This run uses the IHP SG13G2 PDK with a modified .lib file. The gates' delay, capacitance and power values were changed, so the results differ from those of the original IHP SG13G2. The other PDK files (.lef, .gds, wire RC) are unchanged.

===== config.mk =====
export PLATFORM = ihp-sg13g2
export DESIGN_NAME = hazard_sequencer_flat
export DESIGN_NICKNAME = d
export VERILOG_FILES = /design/src/rtl/hazard_sequencer_pkg.sv /design/src/rtl/hazard_sequencer_if.sv /design/src/rtl/hazard_sequencer_sat_counter.sv /design/src/rtl/hazard_sequencer.sv /design/src/flat_wrapper.sv
export SDC_FILE = /design/constraint.sdc
export NUM_CORES = 1
export LEC_CHECK = 0
export ABC_AREA = 1
export BUFFER_PORTS_ARGS = -buffer_cell sg13g2_buf_2
export CAP_MARGIN = 25
export CORE_MARGIN = 20
export CORE_UTILIZATION = 25
export CTS_BUF_LIST = sg13g2_buf_8
export DETAILED_ROUTE_END_ITERATION = 7
export GPL_ROUTABILITY_DRIVEN = 0
export LIB_FILES = /design/modified/sg13g2_stdcell_typ_1p20V_25C.lib
export MAX_ROUTING_LAYER = Metal4
export SETUP_SLACK_MARGIN = 0.2
export SLEW_MARGIN = 0
export SYNTH_ARGS = -nofsm -noshare
export SYNTH_HDL_FRONTEND = slang
export SYNTH_SLANG_ARGS = --single-unit

===== constraint.sdc =====
create_clock -name clk -period 5.4 [get_ports clk]
set_input_delay 1.08 -clock clk [delete_from_list [all_inputs] [get_ports clk]]
set_output_delay 1.08 -clock clk [all_outputs]
set_load 0.02 [all_outputs]

===== src/rtl/hazard_sequencer_pkg.sv =====
// Shared RV32I definitions for the hazard sequencer: opcodes, FSM state
// encoding and instruction field-slice helpers.
package rv_pkg;

    localparam logic [6:0] OP_LOAD   = 7'b0000011;
    localparam logic [6:0] OP_BRANCH = 7'b1100011;
    localparam logic [6:0] OP_JAL    = 7'b1101111;
    localparam logic [6:0] OP_JALR   = 7'b1100111;

    typedef enum logic [1:0] {
        RUN        = 2'd0,
        LOAD_STALL = 2'd1,
        MEM_WAIT   = 2'd2,
        FLUSH      = 2'd3
    } hz_state_t;

    function automatic logic [4:0] rs1_of(input logic [31:0] ir);
        return ir[19:15];
    endfunction

    function automatic logic [4:0] rs2_of(input logic [31:0] ir);
        return ir[24:20];
    endfunction

    function automatic logic [4:0] rd_of(input logic [31:0] ir);
        return ir[11:7];
    endfunction

endpackage


===== src/rtl/hazard_sequencer_if.sv =====
// Pipeline <-> hazard sequencer bundle. The master side is the pipeline
// (presents instructions and memory status), the slave side is the sequencer
// (returns forwarding, stall, flush and status).
interface hazard_sequencer_if #(
    parameter int CNT_W = 16
) ();

    logic [31:0]      ir_if;
    logic [31:0]      ir_ex;
    logic             ex_wren;
    logic             br_taken;
    logic             dmem_req;
    logic             dmem_ready;
    logic             fwd_a;
    logic             fwd_b;
    logic             stall_if;
    logic             stall_ex;
    logic             flush;
    logic             bubble_ex;
    logic             mem_err;
    logic [1:0]       state_o;
    logic [CNT_W-1:0] stall_cnt;
    logic [CNT_W-1:0] flush_cnt;

    modport master (
        output ir_if, ir_ex, ex_wren, br_taken, dmem_req, dmem_ready,
        input  fwd_a, fwd_b, stall_if, stall_ex, flush, bubble_ex,
               mem_err, state_o, stall_cnt, flush_cnt
    );

    modport slave (
        input  ir_if, ir_ex, ex_wren, br_taken, dmem_req, dmem_ready,
        output fwd_a, fwd_b, stall_if, stall_ex, flush, bubble_ex,
               mem_err, state_o, stall_cnt, flush_cnt
    );

endinterface


===== src/rtl/hazard_sequencer_sat_counter.sv =====
// Saturating up-counter with synchronous clear; sticks at all-ones.
module sat_counter #(
    parameter int W = 16
) (
    input  logic         clk,
    input  logic         clr,
    input  logic         inc,
    output logic [W-1:0] count
);

    // Count up on inc, hold once every bit is set, clear synchronously.
    always_ff @(posedge clk) begin
        if (clr) begin
            count <= '0;
        end else if (inc && (count != '1)) begin
            count <= count + W'(1);
        end else begin
            count <= count;
        end
    end

endmodule


===== src/rtl/hazard_sequencer.sv =====
// Prioritised hazard sequencer for the RV32I IF/EX pipeline: operand
// forwarding, load-use bubbles, branch flushes and data-memory wait stalls
// with a timeout, plus saturating stall/flush event counters.
module hazard_sequencer
    import rv_pkg::*;
#(
    parameter int FLUSH_CYCLES      = 1,
    parameter int LOAD_STALL_CYCLES = 1,
    parameter int MEM_TIMEOUT       = 255,
    parameter int CNT_W             = 16
) (
    input  logic             clk,
    input  logic             rst_n,
    hazard_sequencer_if.slave bus
);

    localparam logic [2:0] FLUSH_REST = 3'(FLUSH_CYCLES - 1);
    localparam logic [2:0] FLUSH_FULL = 3'(FLUSH_CYCLES);
    localparam logic [2:0] LOAD_REST  = 3'(LOAD_STALL_CYCLES - 1);
    localparam logic [7:0] TIMEOUT    = 8'(MEM_TIMEOUT);

    logic [4:0] rs1_s;
    logic [4:0] rs2_s;
    logic [4:0] rd_ex_s;
    logic       is_load_s;
    logic       hit_rs1_s;
    logic       hit_rs2_s;
    logic       load_use_s;
    logic       mem_wait_s;
    logic [7:0] wait_next_s;

    hz_state_t  state_r;
    logic [2:0] cnt_r;
    logic [7:0] wait_cnt_r;
    logic       pending_flush_r;
    logic       mem_err_r;

    logic       fwd_a_s;
    logic       fwd_b_s;
    logic       stall_if_s;
    logic       stall_ex_s;
    logic       flush_s;
    logic       bubble_ex_s;

    logic [CNT_W-1:0] stall_cnt_s;
    logic [CNT_W-1:0] flush_cnt_s;

    assign rs1_s       = rs1_of(bus.ir_if);
    assign rs2_s       = rs2_of(bus.ir_if);
    assign rd_ex_s     = rd_of(bus.ir_ex);
    assign is_load_s   = (bus.ir_ex[6:0] == OP_LOAD);
    assign hit_rs1_s   = bus.ex_wren && (rd_ex_s != 5'd0) && (rs1_s == rd_ex_s);
    assign hit_rs2_s   = bus.ex_wren && (rd_ex_s != 5'd0) && (rs2_s == rd_ex_s);
    assign load_use_s  = is_load_s && (hit_rs1_s || hit_rs2_s);
    assign mem_wait_s  = bus.dmem_req && !bus.dmem_ready;
    assign wait_next_s = wait_cnt_r + 8'd1;

    // Decode the pipeline-control outputs from the current state and inputs.
    always_comb begin
        fwd_a_s     = 1'b0;
        fwd_b_s     = 1'b0;
        stall_if_s  = 1'b0;
        stall_ex_s  = 1'b0;
        flush_s     = 1'b0;
        bubble_ex_s = 1'b0;
        case (state_r)
            RUN: begin
                fwd_a_s = hit_rs1_s && !is_load_s;
                fwd_b_s = hit_rs2_s && !is_load_s;
                if (mem_wait_s) begin
                    stall_if_s = 1'b1;
                    stall_ex_s = 1'b1;
                end else if (bus.br_taken) begin
                    flush_s = 1'b1;
                end else if (load_use_s) begin
                    stall_if_s  = 1'b1;
                    bubble_ex_s = 1'b1;
                end else begin
                    stall_if_s = 1'b0;
                end
            end
            LOAD_STALL: begin
                if (bus.br_taken) begin
                    flush_s = 1'b1;
                end else begin
                    stall_if_s  = 1'b1;
                    bubble_ex_s = 1'b1;
                end
            end
            MEM_WAIT: begin
                stall_if_s = 1'b1;
                stall_ex_s = 1'b1;
            end
            FLUSH: begin
                flush_s    = 1'b1;
                stall_if_s = 1'b1;
            end
            default: begin
                flush_s = 1'b0;
            end
        endcase
    end

    // Sequencer FSM: hold-cycle counters, pending flush and sticky timeout.
    always_ff @(posedge clk) begin
        if (!rst_n) begin
            state_r         <= RUN;
            cnt_r           <= 3'd0;
            wait_cnt_r      <= 8'd0;
            pending_flush_r <= 1'b0;
            mem_err_r       <= 1'b0;
        end else begin
            case (state_r)
                RUN: begin
                    if (mem_wait_s) begin
                        state_r         <= MEM_WAIT;
                        wait_cnt_r      <= 8'd1;
                        pending_flush_r <= bus.br_taken;
                    end else if (bus.br_taken) begin
                        state_r <= (FLUSH_CYCLES > 1) ? FLUSH : RUN;
                        cnt_r   <= FLUSH_REST;
                    end else if (load_use_s) begin
                        state_r <= (LOAD_STALL_CYCLES > 1) ? LOAD_STALL : RUN;
                        cnt_r   <= LOAD_REST;
                    end else begin
                        state_r <= RUN;
                    end
                end
                LOAD_STALL: begin
                    if (bus.br_taken) begin
                        state_r <= (FLUSH_CYCLES > 1) ? FLUSH : RUN;
                        cnt_r   <= FLUSH_REST;
                    end else if (cnt_r == 3'd1) begin
                        state_r <= RUN;
                        cnt_r   <= 3'd0;
                    end else begin
                        cnt_r <= cnt_r - 3'd1;
                    end
                end
                MEM_WAIT: begin
                    wait_cnt_r <= wait_next_s;
                    if (bus.dmem_ready) begin
                        if (pending_flush_r) begin
                            state_r <= FLUSH;
                            cnt_r   <= FLUSH_FULL;
                        end else begin
                            state_r <= RUN;
                        end
                        pending_flush_r <= 1'b0;
                    end else if (wait_next_s == TIMEOUT) begin
                        // Give up on the access; a flush owed to it is lost too.
                        mem_err_r       <= 1'b1;
                        pending_flush_r <= 1'b0;
                        state_r         <= RUN;
                    end else begin
                        state_r <= MEM_WAIT;
                    end
                end
                FLUSH: begin
                    if (cnt_r == 3'd1) begin
                        state_r <= RUN;
                        cnt_r   <= 3'd0;
                    end else begin
                        cnt_r <= cnt_r - 3'd1;
                    end
                end
                default: begin
                    state_r <= RUN;
                end
            endcase
        end
    end

    sat_counter #(.W(CNT_W)) u_stall_cnt (
        .clk   (clk),
        .clr   (!rst_n),
        .inc   (stall_if_s && !flush_s),
        .count (stall_cnt_s)
    );

    sat_counter #(.W(CNT_W)) u_flush_cnt (
        .clk   (clk),
        .clr   (!rst_n),
        .inc   (flush_s),
        .count (flush_cnt_s)
    );

    assign bus.fwd_a     = fwd_a_s;
    assign bus.fwd_b     = fwd_b_s;
    assign bus.stall_if  = stall_if_s;
    assign bus.stall_ex  = stall_ex_s;
    assign bus.flush     = flush_s;
    assign bus.bubble_ex = bubble_ex_s;
    assign bus.mem_err   = mem_err_r;
    assign bus.state_o   = state_r;
    assign bus.stall_cnt = stall_cnt_s;
    assign bus.flush_cnt = flush_cnt_s;

endmodule


===== src/flat_wrapper.sv =====
// flat-port wrapper written by rule: the top's interface ports become plain ports
module hazard_sequencer_flat import rv_pkg::*;
#(
    parameter int FLUSH_CYCLES      = 1,
    parameter int LOAD_STALL_CYCLES = 1,
    parameter int MEM_TIMEOUT       = 255,
    parameter int CNT_W             = 16
)
  (clk, rst_n, bus_ir_if, bus_ir_ex, bus_ex_wren, bus_br_taken, bus_dmem_req, bus_dmem_ready, bus_fwd_a, bus_fwd_b, bus_stall_if, bus_stall_ex, bus_flush, bus_bubble_ex, bus_mem_err, bus_state_o, bus_stall_cnt, bus_flush_cnt);
  hazard_sequencer_if #(.CNT_W(CNT_W)) bus_i ();
  input  logic clk;
  input  logic rst_n;
  input wire logic [$bits(bus_i.ir_if)-1:0] bus_ir_if;
  input wire logic [$bits(bus_i.ir_ex)-1:0] bus_ir_ex;
  input wire logic [$bits(bus_i.ex_wren)-1:0] bus_ex_wren;
  input wire logic [$bits(bus_i.br_taken)-1:0] bus_br_taken;
  input wire logic [$bits(bus_i.dmem_req)-1:0] bus_dmem_req;
  input wire logic [$bits(bus_i.dmem_ready)-1:0] bus_dmem_ready;
  output wire logic [$bits(bus_i.fwd_a)-1:0] bus_fwd_a;
  output wire logic [$bits(bus_i.fwd_b)-1:0] bus_fwd_b;
  output wire logic [$bits(bus_i.stall_if)-1:0] bus_stall_if;
  output wire logic [$bits(bus_i.stall_ex)-1:0] bus_stall_ex;
  output wire logic [$bits(bus_i.flush)-1:0] bus_flush;
  output wire logic [$bits(bus_i.bubble_ex)-1:0] bus_bubble_ex;
  output wire logic [$bits(bus_i.mem_err)-1:0] bus_mem_err;
  output wire logic [$bits(bus_i.state_o)-1:0] bus_state_o;
  output wire logic [$bits(bus_i.stall_cnt)-1:0] bus_stall_cnt;
  output wire logic [$bits(bus_i.flush_cnt)-1:0] bus_flush_cnt;
  assign bus_i.ir_if = bus_ir_if;
  assign bus_i.ir_ex = bus_ir_ex;
  assign bus_i.ex_wren = bus_ex_wren;
  assign bus_i.br_taken = bus_br_taken;
  assign bus_i.dmem_req = bus_dmem_req;
  assign bus_i.dmem_ready = bus_dmem_ready;
  assign bus_fwd_a = bus_i.fwd_a;
  assign bus_fwd_b = bus_i.fwd_b;
  assign bus_stall_if = bus_i.stall_if;
  assign bus_stall_ex = bus_i.stall_ex;
  assign bus_flush = bus_i.flush;
  assign bus_bubble_ex = bus_i.bubble_ex;
  assign bus_mem_err = bus_i.mem_err;
  assign bus_state_o = bus_i.state_o;
  assign bus_stall_cnt = bus_i.stall_cnt;
  assign bus_flush_cnt = bus_i.flush_cnt;
  hazard_sequencer #(.FLUSH_CYCLES(FLUSH_CYCLES), .LOAD_STALL_CYCLES(LOAD_STALL_CYCLES), .MEM_TIMEOUT(MEM_TIMEOUT), .CNT_W(CNT_W)) u_core (.clk(clk), .rst_n(rst_n), .bus(bus_i));
endmodule

===== ihp-sg13g2_excerpts/config.mk =====
# From ihp-sg13g2/config.mk (excerpt)
# A value set with ?= is a default, which the design's own settings replace.
export DONT_USE_CELLS += \
sg13g2_lgcp_1 \
sg13g2_sighold \
sg13g2_slgcp_1 \
sg13g2_dfrbp_2
export IO_PLACER_V ?= Metal2
export IO_PLACER_H ?= Metal3
export MIN_ROUTING_LAYER    ?= Metal2
export MAX_ROUTING_LAYER    ?= Metal5

===== ihp-sg13g2_excerpts/tech.lef =====
# From ihp-sg13g2/lef/sg13g2_tech.lef (excerpt)
LAYER Metal2
  TYPE ROUTING ;
  DIRECTION VERTICAL ;
  PITCH 0.48 ;
  WIDTH 0.20 ;
END Metal2
LAYER Metal3
  TYPE ROUTING ;
  DIRECTION HORIZONTAL ;
  PITCH 0.42 ;
  WIDTH 0.20 ;
END Metal3
LAYER Metal4
  TYPE ROUTING ;
  DIRECTION VERTICAL ;
  PITCH 0.48 ;
  WIDTH 0.20 ;
END Metal4
LAYER Metal5
  TYPE ROUTING ;
  DIRECTION HORIZONTAL ;
  PITCH 0.42 ;
  WIDTH 0.20 ;
END Metal5
# From ihp-sg13g2/lef/sg13g2_stdcell.lef (excerpt)
SITE CoreSite
  CLASS CORE ;
  SIZE 0.48 BY 3.78 ;
END CoreSite

===== ihp-sg13g2_excerpts/setRC.tcl =====
# From ihp-sg13g2/setRC.tcl (excerpt)
# kohm/um and pF/um, for estimates until the routed wires are extracted.
set_layer_rc -layer Metal2 -resistance 2.53519E-03 -capacitance 1.69121E-04
set_layer_rc -layer Metal3 -resistance 1.54329E-03 -capacitance 1.82832E-04
set_layer_rc -layer Metal4 -resistance 6.31424E-04 -capacitance 1.66454E-04
set_layer_rc -layer Metal5 -resistance 6.84051E-04 -capacitance 8.57431E-05
set_wire_rc -signal -resistance 2.07259E-03 -capacitance 1.73072E-04
set_wire_rc -clock -resistance 2.48603E-03 -capacitance 1.44812E-04

===== ihp-sg13g2_excerpts/modified/cells.lib =====
/* Modified .lib (not the original IHP SG13G2 values) */
/* An excerpt, not the whole library; the values are the modified ones that the flow read. It holds,
   for a selection of cell families, the type with the most instances after synthesis of the first
   run. It also covers part of the worst setup path after layout of the first run. Delay tables are
   given for some arcs of that path, cut to the rows and columns near its slews and loads. Of an
   arc's conditions, only those that set its delay on the path are kept. Further tables are
   examples, with their first few index points only. Other cells, attributes and tables are omitted.
   */
/* /design/modified/sg13g2_stdcell_typ_1p20V_25C.lib (modified) */
library (sg13g2_stdcell_typ_1p20V_25C) {
  delay_model : table_lookup;
  capacitive_load_unit (1,pf);
  leakage_power_unit : "1pW";
  time_unit : "1ns";
  voltage_unit : "1V";
  nom_voltage : 1.2;
  power_lut_template (POWER_7x7ds1) {
    variable_1 : input_transition_time;
    variable_2 : total_output_net_capacitance;
  }
  lu_table_template (TIMING_DELAY_7x7ds1) {
    variable_1 : input_net_transition;
    variable_2 : total_output_net_capacitance;
  }
  power_lut_template (passive_POWER_7x1ds1) {
    variable_1 : input_transition_time;
  }
  cell (sg13g2_a21oi_1) {
    area : 9.072;
    cell_leakage_power : 43.5013;
    pin (Y) {
      direction : "output";
      function : "!((A1*A2)+B1)";
      timing () {
        related_pin : "B1";
        timing_sense : negative_unate;
        timing_type : combinational;
        when : "(A1 * !A2)";
        cell_rise (TIMING_DELAY_7x7ds1) {
          index_1 ("0.174, 0.3294, 0.6408");
          index_2 ("0.0234, 0.039");
          values ( \
            "0.330609, 0.453585", \
            "0.411024, 0.545503", \
            "0.533249, 0.697997" \
          );
        }
      }
    }
    pin (A1) {
      direction : "input";
      capacitance : 0.00343587;
    }
    pin (A2) {
      direction : "input";
      capacitance : 0.00347642;
    }
    pin (B1) {
      direction : "input";
      capacitance : 0.00328125;
    }
  }
  cell (sg13g2_and2_1) {
    area : 9.072;
    cell_leakage_power : 78.4377;
    pin (X) {
      direction : "output";
      function : "(A*B)";
      timing () {
        related_pin : "A";
        timing_sense : positive_unate;
        timing_type : combinational;
        cell_rise (TIMING_DELAY_7x7ds1) {
          index_1 ("0.0186, 0.0966");
          index_2 ("0.001, 0.0234");
          values ( \
            "0.0722643, 0.147239", \
            "0.107351, 0.183387" \
          );
        }
      }
    }
    pin (A) {
      direction : "input";
      capacitance : 0.00312735;
    }
    pin (B) {
      direction : "input";
      capacitance : 0.00311943;
    }
  }
  cell (sg13g2_buf_1) {
    area : 7.2576;
    cell_leakage_power : 40.8173;
    pin (X) {
      direction : "output";
      function : "A";
    }
    pin (A) {
      direction : "input";
      capacitance : 0.00235393;
    }
  }
  cell (sg13g2_buf_2) {
    area : 9.072;
    pin (X) {
      direction : "output";
      function : "A";
      timing () {
        related_pin : "A";
        timing_sense : positive_unate;
        timing_type : combinational;
        cell_rise (TIMING_DELAY_7x7ds1) {
          index_1 ("0.3294, 0.6408, 1.263");
          index_2 ("0.001, 0.0468, 0.078");
          values ( \
            "0.221548, 0.33309, 0.395543", \
            "0.291359, 0.417236, 0.479034", \
            "0.38583, 0.53427, 0.597274" \
          );
        }
      }
    }
    pin (A) {
      direction : "input";
      capacitance : 0.00272403;
    }
  }
  cell (sg13g2_dfrbpq_1) {
    area : 48.9888;
    cell_leakage_power : 372.677;
    pin (Q) {
      direction : "output";
      function : "IQ";
      timing () {
        related_pin : "CLK";
        timing_sense : non_unate;
        timing_type : rising_edge;
        cell_rise (TIMING_DELAY_7x7ds1) {
          index_1 ("0.0186, 0.0966");
          index_2 ("0.001, 0.0234, 0.039");
          values ( \
            "0.24541, 0.347843, 0.415849", \
            "0.304396, 0.407732, 0.47592" \
          );
        }
      }
    }
    pin (CLK) {
      direction : "input";
      capacitance : 0.00304665;
      internal_power () {
        rise_power (passive_POWER_7x1ds1) {
          index_1 ("0.0186, 0.0966");
          values ( \
            "0.00872697, 0.0084218" \
          );
        }
      }
    }
    pin (D) {
      direction : "input";
      capacitance : 0.00156158;
    }
    pin (RESET_B) {
      direction : "input";
      capacitance : 0.00559533;
    }
    ff (IQ,IQN) {
      clear : "RESET_B'";
      clocked_on : "CLK";
      next_state : "D";
    }
  }
  cell (sg13g2_inv_1) {
    area : 5.4432;
    cell_leakage_power : 43.4722;
    pin (Y) {
      direction : "output";
      function : "!(A)";
      timing () {
        related_pin : "A";
        timing_sense : negative_unate;
        timing_type : combinational;
        cell_rise (TIMING_DELAY_7x7ds1) {
          index_1 ("0.0186, 0.0966");
          index_2 ("0.001, 0.0234");
          values ( \
            "0.0341374, 0.140929", \
            "0.0661234, 0.211449" \
          );
        }
      }
      internal_power () {
        related_pin : "A";
        rise_power (POWER_7x7ds1) {
          index_1 ("0.0186, 0.0966");
          index_2 ("0.001, 0.0234, 0.039");
          values ( \
            "0.00109323, 0.00140582, 0.00140152", \
            "0.0010929, 0.00123181, 0.00128701" \
          );
        }
      }
    }
    pin (A) {
      direction : "input";
      capacitance : 0.00389973;
    }
  }
  cell (sg13g2_nand2_1) {
    area : 7.2576;
    cell_leakage_power : 54.4346;
    pin (Y) {
      direction : "output";
      function : "!(A*B)";
      timing () {
        related_pin : "A";
        timing_sense : negative_unate;
        timing_type : combinational;
        cell_rise (TIMING_DELAY_7x7ds1) {
          index_1 ("0.0186, 0.0966");
          index_2 ("0.001, 0.0234, 0.039");
          values ( \
            "0.0452088, 0.172852, 0.258891", \
            "0.0869741, 0.257731, 0.346839" \
          );
        }
      }
    }
    pin (A) {
      direction : "input";
      capacitance : 0.00406916;
    }
    pin (B) {
      direction : "input";
      capacitance : 0.00419915;
    }
  }
  cell (sg13g2_nor2_1) {
    area : 7.2576;
    cell_leakage_power : 38.974;
    pin (Y) {
      direction : "output";
      function : "!(A+B)";
      timing () {
        related_pin : "B";
        timing_sense : negative_unate;
        timing_type : combinational;
        cell_fall (TIMING_DELAY_7x7ds1) {
          index_1 ("0.0186, 0.0966");
          index_2 ("0.001, 0.0234");
          values ( \
            "0.0256683, 0.0862765", \
            "0.0505399, 0.140144" \
          );
        }
      }
      internal_power () {
        related_pin : "B";
        rise_power (POWER_7x7ds1) {
          index_1 ("0.0186, 0.0966, 0.174");
          index_2 ("0.001, 0.0234, 0.039");
          values ( \
            "0.00214703, 0.00254861, 0.00255102", \
            "0.00206685, 0.00230515, 0.00233929", \
            "0.00221496, 0.00228389, 0.00230219" \
          );
        }
      }
    }
    pin (A) {
      direction : "input";
      capacitance : 0.00328393;
    }
    pin (B) {
      direction : "input";
      capacitance : 0.00315258;
    }
  }
  cell (sg13g2_nor2b_1) {
    area : 9.072;
    pin (Y) {
      direction : "output";
      function : "!(A+!B_N)";
      timing () {
        related_pin : "B_N";
        timing_sense : positive_unate;
        timing_type : combinational;
        cell_fall (TIMING_DELAY_7x7ds1) {
          index_1 ("0.0186, 0.0966, 0.174");
          index_2 ("0.001, 0.0234, 0.039");
          values ( \
            "0.0689466, 0.132115, 0.173061", \
            "0.108019, 0.172569, 0.213606", \
            "0.132273, 0.197971, 0.239085" \
          );
        }
      }
    }
    pin (A) {
      direction : "input";
      capacitance : 0.00315736;
    }
    pin (B_N) {
      direction : "input";
      capacitance : 0.0024472;
    }
  }
  cell (sg13g2_o21ai_1) {
    area : 9.072;
    cell_leakage_power : 69.652;
    pin (Y) {
      direction : "output";
      function : "!((A1+A2)*B1)";
      timing () {
        related_pin : "A1";
        timing_sense : negative_unate;
        timing_type : combinational;
        cell_rise (TIMING_DELAY_7x7ds1) {
          index_1 ("0.0186, 0.0966");
          index_2 ("0.001, 0.0234, 0.039");
          values ( \
            "0.0868939, 0.290715, 0.430279", \
            "0.123953, 0.332842, 0.472774" \
          );
        }
      }
    }
    pin (A1) {
      direction : "input";
      capacitance : 0.00502361;
    }
    pin (A2) {
      direction : "input";
      capacitance : 0.00497749;
    }
    pin (B1) {
      direction : "input";
      capacitance : 0.00478235;
    }
  }
  cell (sg13g2_tiehi) {
    area : 7.2576;
    cell_leakage_power : 47.6142;
    pin (L_HI) {
      direction : "output";
      function : "1";
    }
  }
  cell (sg13g2_xnor2_1) {
    area : 14.5152;
    cell_leakage_power : 77.9068;
    pin (Y) {
      direction : "output";
      function : "!(A^B)";
      timing () {
        related_pin : "A";
        timing_sense : non_unate;
        timing_type : combinational;
        cell_rise (TIMING_DELAY_7x7ds1) {
          index_1 ("0.0186, 0.0966");
          index_2 ("0.001, 0.0234, 0.039");
          values ( \
            "0.069083, 0.236747, 0.350961", \
            "0.104061, 0.2776, 0.392276" \
          );
        }
      }
    }
    pin (A) {
      direction : "input";
      capacitance : 0.00837647;
    }
    pin (B) {
      direction : "input";
      capacitance : 0.00758158;
    }
  }
}

# results with the modified .lib
* The excerpt's cells in the synthesized netlist of the first run
Instances and area:
- nor2_1 | count 94, total area 682.2 µm²
- inv_1 | count 69, total area 375.6 µm²
- dfrbpq_1 | count 47, total area 2302.5 µm²
- a21oi_1 | count 27, total area 244.9 µm²
- nor2b_1 | count 14, total area 127.0 µm²
- xnor2_1 | count 13, total area 188.7 µm²
- and2_1 | count 8, total area 72.6 µm²
- buf_1 | count 5, total area 36.3 µm²
- nand2_1 | count 5, total area 36.3 µm²
- buf_2 | count 1, total area 9.1 µm²
- o21ai_1 | count 1, total area 9.1 µm²
- tiehi | count 1, total area 7.3 µm²
- types not in the excerpt (15) | count 105, total area 1202.6 µm²
- all cells | count 390, total area 5294.1 µm²

* Slew, load and delay along the final worst setup path of the first run
Extracted parasitics: loads include the wires, and delays are computed at the effective capacitance, not at the whole load.
Launch: path kind input to output, input arrival 1.0800 ns
Arc by arc:
- buf_2 | arc A->X, edge in and out fall->fall, input wire delay 0.0001 ns, slew at the input 0.0002 ns, fanout 1, load 0.0038 pF, cell delay 0.0815 ns, arrival at the output 1.1616 ns
- nor2b_1 | arc B_N->Y, edge in and out fall->fall, input wire delay 0.0000 ns, slew at the input 0.0275 ns, fanout 1, load 0.0043 pF, cell delay 0.0828 ns, arrival at the output 1.2445 ns
- inv_1 | arc A->Y, edge in and out fall->rise, input wire delay 0.0000 ns, slew at the input 0.0344 ns, fanout 3, load 0.0118 pF, cell delay 0.0958 ns, arrival at the output 1.3404 ns
- nor2_1 | arc B->Y, edge in and out rise->fall, input wire delay 0.0001 ns, slew at the input 0.0940 ns, fanout 2, load 0.0124 pF, cell delay 0.0949 ns, arrival at the output 1.4353 ns
- nor2_2 | arc B->Y, edge in and out fall->rise, input wire delay 0.0001 ns, slew at the input 0.0972 ns, fanout 8, load 0.0428 pF, cell delay 0.2232 ns, arrival at the output 1.6587 ns
- inv_1 | arc A->Y, edge in and out rise->fall, input wire delay 0.0006 ns, slew at the input 0.2252 ns, fanout 4, load 0.0199 pF, cell delay 0.2502 ns, arrival at the output 1.9094 ns
- a21oi_1 | arc B1->Y, edge in and out fall->rise, input wire delay 0.0001 ns, slew at the input 0.1977 ns, fanout 5, load 0.0311 pF, cell delay 0.4043 ns, arrival at the output 2.3139 ns
- buf_2 | arc A->X, edge in and out rise->rise, input wire delay 0.0002 ns, slew at the input 0.3846 ns, fanout 1, load 0.0249 pF, cell delay 0.2931 ns, arrival at the output 2.6071 ns
At the end point: arrival time 2.6079 ns, data required time 4.3200 ns, path slack 1.7121 ns

# results with the modified .lib
==> results.cfg, run 1 <==
[finish]
drive_gt1_share_pct = 19.9
final_area_sq_um = 6470
layout_common_cells = 94 x nor2_1, 70 x inv_1, 68 x buf_2, 50 x nor3_1
n_fill_cell = 1381
register_area_sq_um = 2300
multi_input_area_sq_um = 2490
mostFrequentLayoutCell = nor2_1
nets = 589
insertedDiodeCount = 0
area_delta_synth_final_pct = 22.1

[critical_path]
worstSetupPathType = in -> out
start_kind = primary input
max_stage_delay_ns = 0.40
cp_max_fo = 8
end_kind = output pin
path_cells = buf_2 > nor2b_1 > inv_1 > nor2_1 > nor2_2 > inv_1 > a21oi_1 > buf_2
cp.required_ns = 4.32
r2r_cells = 12
critPathBufInv = 4
cpLargestDelayFamily = buffers and inverters
worst-path-stages = 8
critical_path.slowest_cell = a21oi_1
arrival_ns = 2.61

[cts]
htree_levels = 3
clockRootBuffer = buf_8
cts_hold_buf = 0
cts_setup_buffers = 0
numCtsBuffers = 9
clk_latency_ns = 0.28
cts.sinks = 47
cts_resized = 0
clkTransAtPathRegs_ns = 0.05
cts_tree = done
max-clock-path-buffers = 2

[floorplanning]
start_util_pct = 26.1
rows = 37
nWellTaps = 0
die_h_um = 186
die_area_sq_um = 34400
die_w_um = 186
ios = 111
core_area_sq_um = 20300

[routing]
routed_wl_um = 10200
vias_per_cell = 5.10
metal4_length_um = 202
wire_per_inst_um = 19.8
antenna_left = 0
first_iter_violations = 116
num_vias = 2641
wl_metal3_um = 4140
dr.pass1.iters = 4
wirelength_metal2_um = 5900
drc_errors = 0

[min_path]
min-delay-path-class = reg -> reg
hold_depth = 2

[logic_synthesis]
synth_warnings = 1
synth_seq_area_share_pct = 43.5
synth.distinct_cells = 27
synth-seq-cells = 47
syn_area_per_cell_sq_um = 13.6
syn_inst = 390
syn-cell-area_sq_um = 5290

[timing]
finalClockSkew_ns = 0.00382
period_share_pct = 68.3
final_hold_viol_count = 0
rsz0062_at_grt = false
drv_fanout = 0
fin_crit_ns = 3.69
setup_tns_ns = 0
slew_violations = 0
max_slew.worst_pin.slew_ns = 0.419
relSlewSlack_pct = 83.3
clock.fmax_mhz = 271
setup_viol = 0

[power]
leakage_nw = 700
power_density_nw_per_um2 = 105
worst_ir_drop_vdd_uv = 625

[placed_design]
dpl_cell_area_sq_um = 6250
hpwl_um = 8370
numPortBuffers = 68

[global_route]
grt_max_degree = 9
grt_pass1_vias = 2649
grt-ovfl-total = 0
grt_use_total_pct = 5.77
grt_pass1_wl_um = 16100
antenna_found_initial = 0

[flow_run]
drv_cap = 0

[status]
status = complete, no violations
==> logic make-up (layout without fill, tap and decap cells) <==
logic type	Yosys count	after routing	share of synthesized area, %
buffers and inverters	82	164	9.36
XOR/XNOR	25	25	6.85
AO/OA/AOI/OAI	37	37	6.64
other	1	47	0.137
flip-flops	47	47	43.5
AND/OR/NAND/NOR	198	198	33.5
==> synth_stat cells (all sizes together) <==
master	number	area, sq um
a21oi	27	245
a22oi	9	97.6
and2	8	72.6
and3	5	63.5
buf	8	83.5
dfrbpq	47	2300
inv	74	412
nand2	6	47.2
nand3	1	9.07
nand4	1	10.9
nor2	97	715
nor2b	16	152
nor3	60	617
nor4	4	87.1
o21ai	1	9.07
tiehi	1	7.26
xnor2	13	189
xor2	12	174
==> registers in the layout, summed over array words and instances (netlist names) <==
name,count
u_core.bus.state_o,2
u_core.u_stall_cnt.count,16
u_core.pending_flush_r,1
u_core.wait_cnt_r,8
u_core.u_flush_cnt.count,16
u_core.bus.mem_err,1
u_core.cnt_r,3
==> power by group <==
part / switching, mW / internal, mW
clock: 0.0942 / 0.0954
sequential: 0.0105 / 0.385
combinational: 0.0614 / 0.0341
total: 0.166 / 0.514
==> per-layer routing <==
| metal | GRT usage [%] | up-vias | part of all wire [%] |
|---|---|---|---|
| Metal3 | 6.31 | 31 | 40 |
| Metal1 | - | 1478 | - |
| Metal5 | - | - | 0 |
| Metal2 | 10.8 | 1132 | 58 |
| Metal4 | 0 | 0 | 2.0 |
==> per-stage QoR <==
stage / hold slack [ns] / cells / util, % / power, mW / worst slack [ns]
after floorplan: 0.437 / 436 / - / 0.466 / 2.07
after global placement: 0.445 / 508 / 30.8 / 0.494 / 1.52
after detailed placement: 0.450 / 508 / 30.8 / 0.497 / 1.47
after CTS: 0.474 / 518 / 31.9 / 0.690 / 1.67
after global routing: 0.526 / 518 / 31.9 / 0.717 / 1.53
final: 0.467 / 518 / 31.9 / 0.681 / 1.71
==> worst paths after layout <==
path / to / slack (ns) / start
hold / removal: u_core.bus.mem_err / 0.47 / u_core.bus.mem_err
setup / recovery: bus_flush / 1.71 / bus_dmem_req
setup reg to reg: u_core.u_flush_cnt.count[2] / 2.23 / u_core.bus.state_o[1]
hold reg to reg: u_core.bus.mem_err / 0.47 / u_core.bus.mem_err
==> area by class of cell <==
type,count,share of cell area [%]
Multi-Input combinational cell,260,38.5
Sequential cell,47,35.6
Timing Repair Buffer,80,10.9
Inverter,74,6.37
Tie cell,47,5.27
Clock buffer,9,3.28
Clock inverter,1,0.0842
==> worst register-to-register path, delay by kind of cell (launching register included) <==
kind / cells / stage delay [ns]
AND/OR/NAND/NOR: 6 / 1.20
buffers and inverters: 5 / 1.04
AO/OA/AOI/OAI: 1 / 0.40
flip-flops: 1 / 0.34
Power figures use the tool's default switching activity.
==> run 2: changes to the inputs <==
--- a/config.mk
+++ b/config.mk
@@ -5,7 +5,7 @@
 export SDC_FILE = /design/constraint.sdc
 export NUM_CORES = 1
 export LEC_CHECK = 0
-export ABC_AREA = 1
+export ABC_AREA = 0
 export BUFFER_PORTS_ARGS = -buffer_cell sg13g2_buf_2
 export CAP_MARGIN = 25
 export CORE_MARGIN = 20
==> constraint.sdc (replaced) <==
create_clock -name clk -period 3.5 [get_ports clk]
set_input_delay 0.7 -clock clk [delete_from_list [all_inputs] [get_ports clk]]
set_output_delay 0.7 -clock clk [all_outputs]
set_load 0.02 [all_outputs]
# results with the modified .lib
==> results.cfg, run 2 <==
[finish]
layout_common_cells = 69 x buf_2, 58 x nor2_1, 47 x dfrbpq_1, 47 x tiehi, 24 x a21oi_1
n_fill_cell = 1371
mostFrequentLayoutCell = buf_2
drive_gt1_share_pct = 16.7
multi_input_area_sq_um = 2700
nets = 550
insertedDiodeCount = 0
register_area_sq_um = 2300
area_delta_synth_final_pct = 23.4
largestRegisters = u_core.u_flush_cnt.count: 16 flops, u_core.u_stall_cnt.count: 16 flops, u_core.wait_cnt_r: 8 flops

[timing]
relSlewSlack_pct = 74.3
period_share_pct = 82.3
setup_tns_ns = 0
drv_fanout = 0
rsz0062_at_grt = false
fin_crit_ns = 2.88
setup_viol = 0
clock.fmax_mhz = 347
max_slew.worst_pin.slew_ns = 0.644
slew_violations = 0
final_hold_viol_count = 0
whs_ns = 0.466
finalClockSkew_ns = 0.00409

[logic_synthesis]
yosys.area.top_type_share_pct = 44.2
syn-cell-area_sq_um = 5210
ys.flop_type = dfrbpq_1
syn_area_per_cell_sq_um = 15.1
ys_top_cells_by_area = dfrbpq_1 44%, nor2_1 8.1%, xor2_1 5.9%, a21oi_1 4.2%, mux2_1 3.8%
synth_common_cells = 58 x nor2_1, 47 x dfrbpq_1, 24 x a21oi_1
synth.distinct_cells = 31
synthMostInstantiatedCell = nor2_1
synth_seq_area_share_pct = 44.2
synth-seq-cells = 47
yosysTopAreaCell = dfrbpq_1
synth_warnings = 1
syn_inst = 345

[status]
status = complete, no violations

[cts]
cts_tree = done
htree_levels = 3
clk_latency_ns = 0.27
numCtsBuffers = 9
cts_setup_buffers = 0
cts_hold_buf = 0
max-clock-path-buffers = 2
clockRootBuffer = buf_8
cts_resized = 0
cts.sinks = 47
clkTransAtPathRegs_ns = 0.05

[min_path]
hold_path.startpoint = u_core.bus.mem_err
hold_depth = 2
min-delay-path-class = reg -> reg

[global_route]
grt_pass1_vias = 2712
grt_use_metal4_pct = 0
grt.metal2_usage_pct = 11.0
use_metal3_pct = 7.35
top_usage_layer = Metal2
grt_pass1_wl_um = 17300
grt_use_total_pct = 6.23
antenna_found_initial = 0
grt-ovfl-total = 0
grt_max_degree = 9

[power]
p_sw_mw = 0.213
leakage_nw = 695
worst_ir_drop_vdd_uv = 2040
swShare_pct = 21.9
seqPwrFrac_pct = 60.4
pwr-share-clk_pct = 29.7
finalPower_mw = 0.975
power_density_nw_per_um2 = 152
pwr-share-comb_pct = 10.0
intPower_mw = 0.761

[critical_path]
critPathBufInv = 2
path_cells = buf_2 > nor4_1 > and4_1 > nand2_1 > nor2_1 > a21oi_1 > nor2_1 > buf_2
start_kind = primary input
max_stage_delay_ns = 0.30
worstSetupPathType = in -> out
critical_path.slowest_cell = and4_1
cp_max_fo = 3
end_kind = output pin
worst-path-stages = 8
cpLargestDelayFamily = simple AND/OR/NAND/NOR gates
r2r-start = u_core.u_stall_cnt.count[7]
r2r_cells = 7
cp.required_ns = 2.80
crit_start = bus_ir_ex[6]
arrival_ns = 2.18

[floorplanning]
die_w_um = 184
die_h_um = 184
nWellTaps = 0
die_area_sq_um = 34000
start_util_pct = 25.9
core_area_sq_um = 20100
rows = 37
ios = 111

[routing]
wire_per_inst_um = 23.2
vias_per_cell = 5.58
antenna_left = 0
routed_wl_um = 11100
dr.pass1.iters = 4
drc_errors = 0
first_iter_violations = 75
num_vias = 2671

[placed_design]
numPortBuffers = 68
hpwl_um = 9040

[flow_run]
drv_cap = 0
run 2: routing by layer:
layer | vias up | routed length [um] | part of all wire [%]
Metal3 | 40 | 5020 | 45
Metal5 | - | 0 | 0
Metal4 | 0 | 179 | 1.6
Metal1 | 1458 | - | -
Metal2 | 1173 | 5920 | 53
run 2: final timing paths:
check / slack [ns] / endpoint
setup / recovery: 0.62 / bus_bubble_ex
hold / removal: 0.47 / u_core.bus.mem_err
setup reg to reg: 0.68 / u_core.u_stall_cnt.count[12]
hold reg to reg: 0.47 / u_core.bus.mem_err
run 2: stage by stage:
step / instance area, sq um / util (%) / setup slack [ns] / instances
floorplan: 5540 / - / 0.754 / 391
global placement: 6210 / 30.8 / 0.463 / 469
detailed placement: 6210 / 30.8 / 0.445 / 469
CTS: 6430 / 31.9 / 0.552 / 479
global route: 6430 / 31.9 / 0.360 / 479
finish: 6430 / 31.9 / 0.618 / 479
run 2: tightest hold or removal path: stages (launching register included):
cell and delay (ns):
dfrbpq_1 0.29, a21oi_1 0.07, nor2_1 0.05
run 2: cell families after synthesis:
kind of cell | share of synthesized area, %
and+or+nand+nor | 30.2
AOI/OAI and AO/OA | 11.1
DFF | 44.2
buffers and inverters | 3.80
xor gates and xnor gates | 6.69
muxes | 3.83
other | 0.139
run 2: power by group through the flow:
stage	Sequential, mW	Combinational (mW)	Clock (mW)
detailed placement	0.597	0.0962	0
global placement	0.596	0.0945	0
finish	0.589	0.0971	0.289
CTS	0.588	0.0966	0.304
floorplan	0.597	0.0617	0
global route	0.589	0.108	0.322
run 2: layout make-up:
cell class / count / area share, %
Multi-Input combinational cell: 269 / 42.0
Clock buffer: 9 / 3.30
Inverter: 16 / 1.36
Clock inverter: 1 / 0.0847
Timing Repair Buffer: 90 / 12.1
Sequential cell: 47 / 35.8
Tie cell: 47 / 5.31
